--- config.mk ---
export PLATFORM = ihp-sg13g2
export DESIGN_NAME = control_sequencer_flat
export DESIGN_NICKNAME = d
export VERILOG_FILES = /design/src/rtl/control_sequencer_if.sv /design/src/rtl/control_sequencer.sv /design/src/flat_wrapper.sv
export SDC_FILE = /design/constraint.sdc
export NUM_CORES = 1
export LEC_CHECK = 0
export ABC_CLOCK_PERIOD_IN_PS = 1500
export BUFFER_PORTS_ARGS = -buffer_cell sg13g2_buf_2
export CAP_MARGIN = 10
export CELL_PAD_IN_SITES_DETAIL_PLACEMENT = 0
export CELL_PAD_IN_SITES_GLOBAL_PLACEMENT = 1
export CORE_MARGIN = 20
export CORE_UTILIZATION = 25
export CTS_BUF_LIST = sg13g2_buf_2 sg13g2_buf_4 sg13g2_buf_8
export CTS_CLUSTER_DIAMETER = 40
export DETAILED_ROUTE_END_ITERATION = 16
export GPL_ROUTABILITY_DRIVEN = 0
export HOLD_SLACK_MARGIN = 0.12
export PLACE_DENSITY = 0.65
export SYNTH_ARGS = -nofsm -noshare
export SYNTH_HDL_FRONTEND = slang
export SYNTH_SLANG_ARGS = --single-unit
--- constraint.sdc ---
create_clock -name clk -period 1.5 [get_ports clk]
set_input_delay 0.3 -clock clk [delete_from_list [all_inputs] [get_ports clk]]
set_output_delay 0.3 -clock clk [all_outputs]
set_load 0.05 [all_outputs]
--- src/rtl/control_sequencer_if.sv ---
// Control/flag bundle between the microstep sequencer and the datapath.
// master = sequencer (drives controls, reads opcode and flags), slave = datapath.
interface control_sequencer_if;
    logic [3:0] opcode;
    logic       CF;
    logic       ZF;
    logic       pc_out;
    logic       pc_inc;
    logic       pc_load;
    logic       mar_load;
    logic       ram_out;
    logic       ram_load;
    logic       ir_load;
    logic       ir_out;
    logic       a_load;
    logic       a_out;
    logic       b_load;
    logic       alu_out;
    logic       sub;
    logic       out_load;
    logic       halt;
    logic [2:0] step;

    modport master (
        input  opcode, CF, ZF,
        output pc_out, pc_inc, pc_load, mar_load, ram_out, ram_load, ir_load, ir_out,
               a_load, a_out, b_load, alu_out, sub, out_load, halt, step
    );

    modport slave (
        output opcode, CF, ZF,
        input  pc_out, pc_inc, pc_load, mar_load, ram_out, ram_load, ir_load, ir_out,
               a_load, a_out, b_load, alu_out, sub, out_load, halt, step
    );
endinterface

--- src/rtl/control_sequencer.sv ---
// Microstep sequencer for the 8-bit bus machine: fetch T0/T1, opcode-specific execute T2..T4.
// state | meaning
// T0    | fetch: PC -> MAR
// T1    | fetch: RAM -> IR, PC++
// T2    | execute step 1 (every opcode)
// T3    | execute step 2 (LDA/ADD/SUB/STA, or idle when EARLY_END=0)
// T4    | execute step 3 (ADD/SUB, or idle when EARLY_END=0)
module control_sequencer #(
    parameter bit EARLY_END = 1'b1
) (
    input  logic                clk,
    input  logic                rst_n,
    control_sequencer_if.master ctl
);
    typedef enum logic [2:0] {T0 = 3'd0, T1 = 3'd1, T2 = 3'd2, T3 = 3'd3, T4 = 3'd4} step_t;

    step_t step_q, step_d, last_step;
    logic  halted_q, halted_d;

    logic c_pc_out, c_pc_inc, c_pc_load, c_mar_load, c_ram_out, c_ram_load, c_ir_load;
    logic c_ir_out, c_a_load, c_a_out, c_b_load, c_alu_out, c_sub, c_out_load;

    always_ff @(posedge clk or negedge rst_n) begin
        if (!rst_n) begin
            step_q   <= T0;
            halted_q <= 1'b0;
        end else begin
            step_q   <= step_d;
            halted_q <= halted_d;
        end
    end

    always_comb begin
        last_step = T2;
        case (ctl.opcode)
            4'd1, 4'd4: last_step = T3;
            4'd2, 4'd3: last_step = T4;
            default:    last_step = T2;
        endcase
    end

    always_comb begin
        c_pc_out   = 1'b0;
        c_pc_inc   = 1'b0;
        c_pc_load  = 1'b0;
        c_mar_load = 1'b0;
        c_ram_out  = 1'b0;
        c_ram_load = 1'b0;
        c_ir_load  = 1'b0;
        c_ir_out   = 1'b0;
        c_a_load   = 1'b0;
        c_a_out    = 1'b0;
        c_b_load   = 1'b0;
        c_alu_out  = 1'b0;
        c_sub      = 1'b0;
        c_out_load = 1'b0;
        step_d     = step_q;
        halted_d   = halted_q;

        if (!halted_q) begin
            case (step_q)
                T0: begin
                    c_pc_out   = 1'b1;
                    c_mar_load = 1'b1;
                end
                T1: begin
                    c_ram_out = 1'b1;
                    c_ir_load = 1'b1;
                    c_pc_inc  = 1'b1;
                end
                T2: begin
                    case (ctl.opcode)
                        4'd1, 4'd2, 4'd3, 4'd4: begin
                            c_ir_out   = 1'b1;
                            c_mar_load = 1'b1;
                        end
                        4'd5: begin
                            c_ir_out = 1'b1;
                            c_a_load = 1'b1;
                        end
                        4'd6: begin
                            c_ir_out  = 1'b1;
                            c_pc_load = 1'b1;
                        end
                        4'd7: begin
                            c_ir_out  = ctl.CF;
                            c_pc_load = ctl.CF;
                        end
                        4'd8: begin
                            c_ir_out  = ctl.ZF;
                            c_pc_load = ctl.ZF;
                        end
                        4'd14: begin
                            c_a_out    = 1'b1;
                            c_out_load = 1'b1;
                        end
                        4'd15: halted_d = 1'b1;
                        default: ;
                    endcase
                end
                T3: begin
                    case (ctl.opcode)
                        4'd1: begin
                            c_ram_out = 1'b1;
                            c_a_load  = 1'b1;
                        end
                        4'd2, 4'd3: begin
                            c_ram_out = 1'b1;
                            c_b_load  = 1'b1;
                            c_sub     = (ctl.opcode == 4'd3);
                        end
                        4'd4: begin
                            c_a_out    = 1'b1;
                            c_ram_load = 1'b1;
                        end
                        default: ;
                    endcase
                end
                T4: begin
                    if (ctl.opcode == 4'd2 || ctl.opcode == 4'd3) begin
                        c_alu_out = 1'b1;
                        c_a_load  = 1'b1;
                        c_sub     = (ctl.opcode == 4'd3);
                    end
                end
                default: ;
            endcase

            if (EARLY_END ? (step_q == last_step) : (step_q == T4))
                step_d = T0;
            else
                step_d = step_t'(3'(step_q + 3'd1));
        end
    end

    // Controls are gated by rst_n so they drop the instant reset asserts, not at the next edge.
    assign ctl.pc_out   = rst_n & c_pc_out;
    assign ctl.pc_inc   = rst_n & c_pc_inc;
    assign ctl.pc_load  = rst_n & c_pc_load;
    assign ctl.mar_load = rst_n & c_mar_load;
    assign ctl.ram_out  = rst_n & c_ram_out;
    assign ctl.ram_load = rst_n & c_ram_load;
    assign ctl.ir_load  = rst_n & c_ir_load;
    assign ctl.ir_out   = rst_n & c_ir_out;
    assign ctl.a_load   = rst_n & c_a_load;
    assign ctl.a_out    = rst_n & c_a_out;
    assign ctl.b_load   = rst_n & c_b_load;
    assign ctl.alu_out  = rst_n & c_alu_out;
    assign ctl.sub      = rst_n & c_sub;
    assign ctl.out_load = rst_n & c_out_load;
    assign ctl.halt     = rst_n & halted_q;
    assign ctl.step     = step_q;
endmodule

--- src/flat_wrapper.sv ---
// flat-port wrapper written by rule: the top's interface ports become plain ports
module control_sequencer_flat 
#(
    parameter bit EARLY_END = 1'b1
)
  (clk, rst_n, ctl_opcode, ctl_CF, ctl_ZF, ctl_pc_out, ctl_pc_inc, ctl_pc_load, ctl_mar_load, ctl_ram_out, ctl_ram_load, ctl_ir_load, ctl_ir_out, ctl_a_load, ctl_a_out, ctl_b_load, ctl_alu_out, ctl_sub, ctl_out_load, ctl_halt, ctl_step);
  control_sequencer_if ctl_i ();
  input  logic clk;
  input  logic rst_n;
  input wire logic [$bits(ctl_i.opcode)-1:0] ctl_opcode;
  input wire logic [$bits(ctl_i.CF)-1:0] ctl_CF;
  input wire logic [$bits(ctl_i.ZF)-1:0] ctl_ZF;
  output wire logic [$bits(ctl_i.pc_out)-1:0] ctl_pc_out;
  output wire logic [$bits(ctl_i.pc_inc)-1:0] ctl_pc_inc;
  output wire logic [$bits(ctl_i.pc_load)-1:0] ctl_pc_load;
  output wire logic [$bits(ctl_i.mar_load)-1:0] ctl_mar_load;
  output wire logic [$bits(ctl_i.ram_out)-1:0] ctl_ram_out;
  output wire logic [$bits(ctl_i.ram_load)-1:0] ctl_ram_load;
  output wire logic [$bits(ctl_i.ir_load)-1:0] ctl_ir_load;
  output wire logic [$bits(ctl_i.ir_out)-1:0] ctl_ir_out;
  output wire logic [$bits(ctl_i.a_load)-1:0] ctl_a_load;
  output wire logic [$bits(ctl_i.a_out)-1:0] ctl_a_out;
  output wire logic [$bits(ctl_i.b_load)-1:0] ctl_b_load;
  output wire logic [$bits(ctl_i.alu_out)-1:0] ctl_alu_out;
  output wire logic [$bits(ctl_i.sub)-1:0] ctl_sub;
  output wire logic [$bits(ctl_i.out_load)-1:0] ctl_out_load;
  output wire logic [$bits(ctl_i.halt)-1:0] ctl_halt;
  output wire logic [$bits(ctl_i.step)-1:0] ctl_step;
  assign ctl_i.opcode = ctl_opcode;
  assign ctl_i.CF = ctl_CF;
  assign ctl_i.ZF = ctl_ZF;
  assign ctl_pc_out = ctl_i.pc_out;
  assign ctl_pc_inc = ctl_i.pc_inc;
  assign ctl_pc_load = ctl_i.pc_load;
  assign ctl_mar_load = ctl_i.mar_load;
  assign ctl_ram_out = ctl_i.ram_out;
  assign ctl_ram_load = ctl_i.ram_load;
  assign ctl_ir_load = ctl_i.ir_load;
  assign ctl_ir_out = ctl_i.ir_out;
  assign ctl_a_load = ctl_i.a_load;
  assign ctl_a_out = ctl_i.a_out;
  assign ctl_b_load = ctl_i.b_load;
  assign ctl_alu_out = ctl_i.alu_out;
  assign ctl_sub = ctl_i.sub;
  assign ctl_out_load = ctl_i.out_load;
  assign ctl_halt = ctl_i.halt;
  assign ctl_step = ctl_i.step;
  control_sequencer #(.EARLY_END(EARLY_END)) u_core (.clk(clk), .rst_n(rst_n), .ctl(ctl_i));
endmodule
Yosys cells after proc, flatten, opt, wreduce, memory -nomap -nowiden
Cells that the tools add are included.
{"block": "totals", "register_bits": 4, "out_inout_bits": 18, "wordCells": 82, "inputBits": 8}
{"block": "classes", "n_mux": 43, "add_sub_neg": 1, "eq_ne": 15, "n_reduce_logical": 7, "n_bitwise": 14}
{"op": "1-bit two-way mux", "count": 34}
{"op": "4-bit by 3-bit equality test with 1-bit output (second input constant)", "count": 4}
{"op": "1-bit bitwise AND", "count": 14}
{"op": "4-bit equality test (second input constant)", "count": 3}
{"op": "1-bit case mux with 3 select lines", "count": 3}
{"op": "4-bit by 2-bit equality test with 1-bit output (second input constant)", "count": 2}
{"op": "1-bit case mux with 2 select lines", "count": 4}
{"op": "3-bit by 2-bit equality test with 1-bit output (second input constant)", "count": 2}
{"op": "3-bit case mux with 2 select lines", "count": 1}
{"op": "6-bit OR reduction", "count": 1}
{"op": "4-bit by 1-bit equality test with 1-bit output (second input constant)", "count": 1}
{"op": "2-bit OR reduction", "count": 2}
{"op": "4-bit OR reduction", "count": 1}
{"op": "3-bit by 1-bit adder with 3-bit output (second input constant)", "count": 1}
{"op": "3-bit by 1-bit equality test with 1-bit output (second input constant)", "count": 1}
{"op": "3-bit equality test", "count": 1}
{"op": "3-bit equality test (second input constant)", "count": 1}
{"op": "3-bit logical NOT", "count": 1}
{"op": "3-bit two-way mux", "count": 1}
{"op": "3-bit OR reduction", "count": 1}
{"op": "1-bit logical OR", "count": 1}

Depth between registers and ports, before layout
Gate-level depths: netlist (run 1).
{"block": "depth", "word_depth": 6, "ltp_mapped": 5, "ltp_nobuf": 4}

Worst setup path after synthesis (run 1)
OpenSTA, ideal clock, no wires.
{"block": "synth_path", "path_type": "reg2out", "startpoint": "register u_core.step_q[1] (netlist: u_core.ctl.step[1])", "endpoint": "output ctl_ram_load", "arrival_ps": 1391, "slack_ps": -191, "required_time_ps": 1200, "path_buffers": 1, "path_stages_with_launch": 5, "path_cell_list": "dfrbpq_1 buf_8 nor2b_2 nand3_1 nor4_1"}
{"block": "synth_between", "elab_chain_cells": 4}
{"item": "from (decl)", "line": "control_sequencer.sv:17", "source": "step_t step_q, step_d, last_step;"}
{"item": "from (signal assigned)", "line": "control_sequencer.sv:28", "source": "step_q <= step_d;"}
{"item": "3-bit by 2-bit equality test with 1-bit output", "line": "control_sequencer.sv:61", "source": "case (step_q)"}
{"item": "1-bit two-way mux", "line": "control_sequencer.sv:61"}
{"item": "1-bit two-way mux", "line": "control_sequencer.sv:60", "source": "if (!halted_q) begin"}
{"item": "1-bit bitwise AND", "line": "control_sequencer.sv:142", "source": "assign ctl.ram_load = rst_n & c_ram_load;"}
{"item": "to (decl)", "line": "flat_wrapper.sv:18", "source": "output wire logic [$bits(ctl_i.ram_load)-1:0] ctl_ram_load;"}
No other way between the ends.

Final worst setup path (run 1)
{"block": "layout_path", "startpoint": "register u_core.step_q[1] (netlist: u_core.ctl.step[1])", "endpoint": "output ctl_ir_out"}
{"block": "layout_between", "elab_chain_cells": 4}
{"item": "3-bit by 2-bit equality test with 1-bit output", "line": "control_sequencer.sv:61"}
{"item": "1-bit two-way mux", "line": "control_sequencer.sv:61"}
{"item": "1-bit two-way mux", "line": "control_sequencer.sv:60"}
{"item": "1-bit bitwise AND", "line": "control_sequencer.sv:144", "source": "assign ctl.ir_out = rst_n & c_ir_out;"}
{"item": "to (decl)", "line": "flat_wrapper.sv:20", "source": "output wire logic [$bits(ctl_i.ir_out)-1:0] ctl_ir_out;"}
No other way between the ends.

==> run_results.csv, run 1 <==
group,metric,value,unit
clock_network,cts_hold_buf,0,
hold_path,holdCritStartpoint,"u_core.ctl.step[0]",
sta,tightest_slew,174,ps
power_and_ir_drop,p_per_area,654,nW/um2
logic_synthesis,syn-num-nets,93,
setup_path,arrival,1090,ps
setup_path,worstRegToRegCells,5,
logic_synthesis,ys_ff_latch,4,
setup_path,path_cells,"nor2b_2, nand3_1, a21o_1, a221oi_1, buf_2",
logic_synthesis,postSynthAreaPerCell,11.6,um2
placed_design,io_buffers,25,
global_routing,grtUsageTotal,3.63,%
hold_path,whs_path_depth,2,
sta,clock_skew,4.43,ps
logic_synthesis,yosys_warnings,1,
sta,rsz0062_at_grt,"false",
logic_synthesis,synth.top_cell.area_share,19.9,%
logic_synthesis,synthSimpleGateAreaFrac,50.9,%
sta,max_freq,721,MHz
die,die_x,103,um
drt,route.vias.total,653,
global_routing,grt.overflow.total,0,
logic_synthesis,synth.distinct_cells,30,
clock_network,root_buffer,"buf_2",
die,initial_core_util,27.9,%
power_and_ir_drop,p_leak,144,nW
logic_synthesis,synth_comb_area_leader,"simple AND/OR/NAND/NOR gates",
sta,finalCriticalPeriod,1390,ps
die,dieHeight,103,um
clock_network,cts_tree,"built",
setup_path,slowest_delay,220,ps
drt,drc_errors,0,
setup_path,r2r-end,"u_core.ctl.step[0]",
cells_and_area,syn_to_final_growth,29.4,%
clock_network,clock_sinks,4,
drt,drtAntennaViolNets,0,
setup_path,crit_required,1200,ps
clock_network,htree_levels,1,
hold_path,hp-class,"flip-flop to flip-flop",
hold_path,worstHoldEndpoint,"u_core.ctl.step[0]",
sta,finalHoldViolations,0,
global_routing,grt_pass1_wl,4.28,mm
cells_and_area,antenna-diode-count,0,
sta,fin_crit_sh,92.5,%
logic_synthesis,muxShareOfSynthArea,0,%
drt,vias_per_cell,5.53,
clock_network,clk_pin_slew,30,ps
clock_network,cts_setup_buffers,0,
die,std_cell_rows,15,
setup_path,path_buf_inv,1,
setup_path,cpMaxStageDelayCell,"dfrbpq_2",
setup_path,start_kind,"flip-flop",
sta,setup_viol,0,
global_routing,grt_start_max_net_pins,9,
sta,final-max-slew-violation-count,0,
cells_and_area,layout-drive-gt1-share,33.9,%
setup_path,path_class,"flip-flop to primary output",
clock_network,cts_buffers,3,
run_status,outcome,"finished, final reports clean",
setup_path,path_max_fanout,6,
sta,drv_fanout,0,
logic_synthesis,syn_inst,85,
drt,drtIter0Drc,51,
job,max_cap_violations,0,
sta,setup_tns,0,ps
die,ios,26,
die,n_tap_cell,0,
logic_synthesis,ys_top_cells_by_area,"dfrbpq_1 20%, nor2_1 5.9%, o21ai_1 5.5%",
cells_and_area,num-nets-final,127,
drt,firstDrtPassIters,4,
sta,slew_headroom,93.1,%
setup_path,end_kind,"primary output",
logic_synthesis,ys_seq_area_share,19.9,%
setup_path,rr_startpoint,"u_core.ctl.step[2]",
die,dieArea,10600,um2
drt,wl_per_cell,22.6,um
setup_path,r2r_slack,640,ps
clock_network,cts_resized,0,
logic_synthesis,synth_xor_area_share,1.47,%
logic_synthesis,synth-compound-area-share,16.9,%
power_and_ir_drop,irDropWorstVdd,3.04,mV
placed_design,hpwl,2.24,mm
logic_synthesis,netlist_area,987,um2
die,core_area,3540,um2
sta,timing.hold.ws,377,ps
drt,finalWirelength,2.66,mm
clock_network,cts_buffer_depth,2,
global_routing,antenna_found_initial,0,
logic_synthesis,synth_area_leader_cell,"dfrbpq_1",
clock_network,clk_latency,140,ps
setup_path,critical-path-top-delay-family,"simple AND/OR/NAND/NOR gates",
global_routing,grt_pass1_vias,694,
-- worst min-delay path, cell delays in order, from the launching register on --
cell and delay (ps):
dfrbpq_1 250, nand2_1 60, o21ai_1 40
-- cells in the final DEF, fill, tap and decap left out, types with 2 or more instances in the layout --
cell	count
and2_1	2
buf_1	11
a21o_1	3
buf_2	30
nor3_1	5
nor2_2	2
nor2_1	7
nor2b_2	2
nand2b_1	5
a21oi_1	5
dfrbpq_1	3
nor2b_1	4
or3_1	4
inv_1	2
o21ai_1	6
nand2_1	7
nand3b_1	2
nor4_2	2
nand3_1	5
-- cells in the mapped netlist --
cell type  count
nand4_1        1
inv_1          2
buf_2          4
buf_8          1
or2_1          1
a21oi_2        1
nor2_2         1
inv_2          1
a21o_1         3
nor3_1         5
buf_1          2
nor2b_1        4
buf_4          1
dfrbpq_1       4
a221oi_1       1
a21oi_1        5
and3_1         1
nand3_1        5
nor4_1         3
nand3b_1       2
nand2b_1       5
and4_1         1
or3_1          4
or2_2          1
nand2_1        7
o21ai_1        6
xnor2_1        1
and2_1         2
nor2b_2        2
nor2_1         8
-- cell type report --
cell class / count / area, um2
Fill cell: 249 / 2260
Sequential cell: 4 / 198
Inverter: 3 / 18.1
Clock buffer: 4 / 36.3
Timing Repair Buffer: 37 / 316
Multi-Input combinational cell: 70 / 709
-- logic make-up after synthesis --
kind of cell,count (synthesis)
DFF,4
AOI/OAI and AO/OA,16
and+or+nand+nor,53
xor gates and xnor gates,1
buffers and inverters,11
-- where the power goes --
| group | internal (mW) | switching, mW |
|---|---|---|
| combinational | 0.166 | 0.316 |
| clock | 0.0517 | 0.0304 |
| sequential | 0.223 | 0.0476 |
-- through the flow --
step | instances | setup slack [ps] | power, mW | instance area [um2] | util [%]
after global routing | 118 | 31.8 | 0.893 | 1280 | 36.1
after floorplan | 85 | 26.7 | 0.652 | 1010 | -
final | 118 | 113 | 0.836 | 1280 | 36.1
after global placement | 114 | 127 | 0.753 | 1240 | 35.0
after detailed placement | 114 | 113 | 0.755 | 1240 | 35.0
after CTS | 118 | 89.2 | 0.838 | 1280 | 36.1
-- registers in the layout, summed over array words and instances (netlist names) --
| register | cells |
|---|---|
| u_core.halted_q | 1 |
| u_core.ctl.step | 3 |
-- worst max-delay path by stage --
stage / start / endpoint / cells past startpoint
3_3_place_gp: rst_n / ctl_ir_out / 6
2_1_floorplan: u_core.ctl.step[2] / ctl_alu_out / 3
3_5_place_dp: rst_n / ctl_ir_out / 6
4_1_cts: u_core.ctl.step[2] / ctl_alu_out / 5
5_1_grt: u_core.ctl.step[0] / ctl_ir_out / 5
6_report: u_core.ctl.step[1] / ctl_ir_out / 5
-- routing by layer --
layer / global-route usage, % / vias up / wire, um
Metal1: - / 360 / -
Metal2: 9.05 / 286 / 1370
Metal3: 5.86 / 7 / 1270
Metal4: 0 / 0 / 22
Metal5: 0 / - / 0
Power figures use the tool's default switching activity.
==> run 2, diff against run 1 <==
--- a/config.mk
+++ b/config.mk
@@ -12,7 +12,7 @@
 export CELL_PAD_IN_SITES_GLOBAL_PLACEMENT = 1
 export CORE_MARGIN = 20
 export CORE_UTILIZATION = 25
-export CTS_BUF_LIST = sg13g2_buf_2 sg13g2_buf_4 sg13g2_buf_8
+export CTS_BUF_LIST = sg13g2_buf_4 sg13g2_buf_8 sg13g2_buf_16
 export CTS_CLUSTER_DIAMETER = 40
 export DETAILED_ROUTE_END_ITERATION = 16
 export GPL_ROUTABILITY_DRIVEN = 0
==> run 2 against run 1 <==
  * Total power up 2.9%
  * Sequential power about the same
  * Combinational power about the same
  * Clock skew down 2.0 ps
  * Worst hold slack better by 3.3 ps
  * Largest power group unchanged
  * Utilization increased by 0.36 points
  * Critical path type unchanged
  * Largest cell class unchanged
==> run_results.csv, run 2 (synthesis results as in run 1) <==
group,metric,value,unit
drt,drc_errors,0,
sta,finalHoldViolations,0,
setup_path,path_class,"flip-flop to primary output",
cells_and_area,mostFrequentLayoutCell,"buf_2",
sta,clock_skew,2.38,ps
clock_network,cts_resized,0,
cells_and_area,syn_to_final_growth,30.7,%
cells_and_area,multiInputGateArea,709,um2
drt,drtIter0Drc,44,
clock_network,htree_levels,1,
die,dieArea,10600,um2
cells_and_area,register_area,198,um2
cells_and_area,fillers,250,
cells_and_area,num-nets-final,127,
power_and_ir_drop,irDropWorstVdd,2.46,mV
die,ios,26,
clock_network,cts_buffer_depth,2,
clock_network,root_buffer,"buf_4",
die,die_x,103,um
setup_path,arrival,1100,ps
sta,setup_tns,0,ps
sta,rsz0062_at_grt,"false",
drt,finalWirelength,2.67,mm
global_routing,grt_pass1_vias,697,
global_routing,grt_pass1_wl,4.32,mm
job,max_cap_violations,0,
clock_network,clock_sinks,4,
power_and_ir_drop,p_leak,143,nW
drt,firstDrtPassIters,4,
power_and_ir_drop,finalPower,860,uW
drt,wl_per_cell,22.6,um
sta,setup_viol,0,
clock_network,cts_hold_buf,0,
sta,fin_crit_sh,93.3,%
drt,route.vias.total,659,
sta,finalCriticalPeriod,1400,ps
run_status,outcome,"finished, final reports clean",
drt,drtAntennaViolNets,0,
die,initial_core_util,27.9,%
drt,vias_per_cell,5.58,
setup_path,end_kind,"primary output",
global_routing,grtUsageTotal,3.66,%
die,std_cell_rows,15,
die,n_tap_cell,0,
hold_path,hp-class,"flip-flop to flip-flop",
die,core_area,3540,um2
sta,drv_fanout,0,
cells_and_area,layout-drive-gt1-share,33.1,%
global_routing,grt_start_max_net_pins,9,
clock_network,cts_tree,"built",
setup_path,crit_required,1200,ps
cells_and_area,largest_register_ffs,3,
sta,final-max-slew-violation-count,0,
power_and_ir_drop,p_per_area,667,nW/um2
sta,tightest_slew,175,ps
placed_design,io_buffers,25,
clock_network,cts_setup_buffers,0,
clock_network,clk_pin_slew,30,ps
cells_and_area,layout_common_cells,"26 x buf_2, 11 x buf_1, 7 x nand2_1, 7 x nor2_1, 6 x o21ai_1",
die,dieHeight,103,um
clock_network,clk_latency,160,ps
global_routing,grt.overflow.total,0,
sta,slew_headroom,93.0,%
setup_path,start_kind,"flip-flop",
sta,setup_slack,99.9,ps
sta,max_freq,714,MHz
placed_design,pre_cts_slack,113,ps
global_routing,antenna_found_initial,0,
setup_path,path_max_fanout,6,
placed_design,hpwl,2.24,mm
clock_network,cts_buffers,3,
cells_and_area,antenna-diode-count,0,
run 2: changes by cell type in the layout (fill, tap and decap cells not counted):
| cell | previous run | this run |
|---|---|---|
| buf_2 | 30 | 26 |
| inv_1 | 2 | 3 |
| buf_4 | 0 | 3 |
run 2: final cells by class:
class,instances,share of cell area [%]
clock buffers,3,3.38
flip-flops and latches,4,15.3
inverters,3,1.41
multi-input cells,70,55.0
clock inverters,1,0.422
repair buffers,37,24.5
run 2: power breakdown:
| group | internal, mW | switching [mW] |
|---|---|---|
| Clock | 0.0746 | 0.0309 |
| Combinational | 0.166 | 0.317 |
| Sequential | 0.224 | 0.0482 |
| Total | 0.464 | 0.396 |
run 2: worst paths after layout:
check                           cells past startpoint                 end          startpoint  slack, ps
worst max-delay path                                5          ctl_ir_out  u_core.ctl.step[1]        100
worst min-delay path                                1  u_core.ctl.step[2]  u_core.ctl.step[2]        380
worst max register to register                      5  u_core.ctl.step[0]  u_core.ctl.step[2]        630
worst min register to register                      1  u_core.ctl.step[2]  u_core.ctl.step[2]        380
max in group asynchronous                           2  u_core.ctl.step[1]               rst_n        980
min in group asynchronous                           2     u_core.halted_q               rst_n        490
run 2: worst max-delay path, cell delays in order (launching register included):
cell and delay, ps:
dfrbpq_2 210, nor2b_2 140, nand3_1 180, a21o_1 150, a221oi_1 80, buf_2 180
run 2: stage by stage:
step / cell area, um2 / hold WS (ps) / utilization [%] / std cells
final: 1290 / 381 / 36.5 / 118
after floorplan: 1010 / 332 / - / 85
after global placement: 1240 / 365 / 35.0 / 114
after detailed placement: 1240 / 366 / 35.0 / 114
after global routing: 1290 / 401 / 36.5 / 118
after CTS: 1290 / 377 / 36.4 / 118
run 2: layer usage:
| metal | global-route usage [%] | wire length, um |
|---|---|---|
| Metal4 | 0 | 22 |
| Metal3 | 5.86 | 1270 |
| Metal2 | 9.18 | 1380 |
| Metal5 | 0 | 0 |
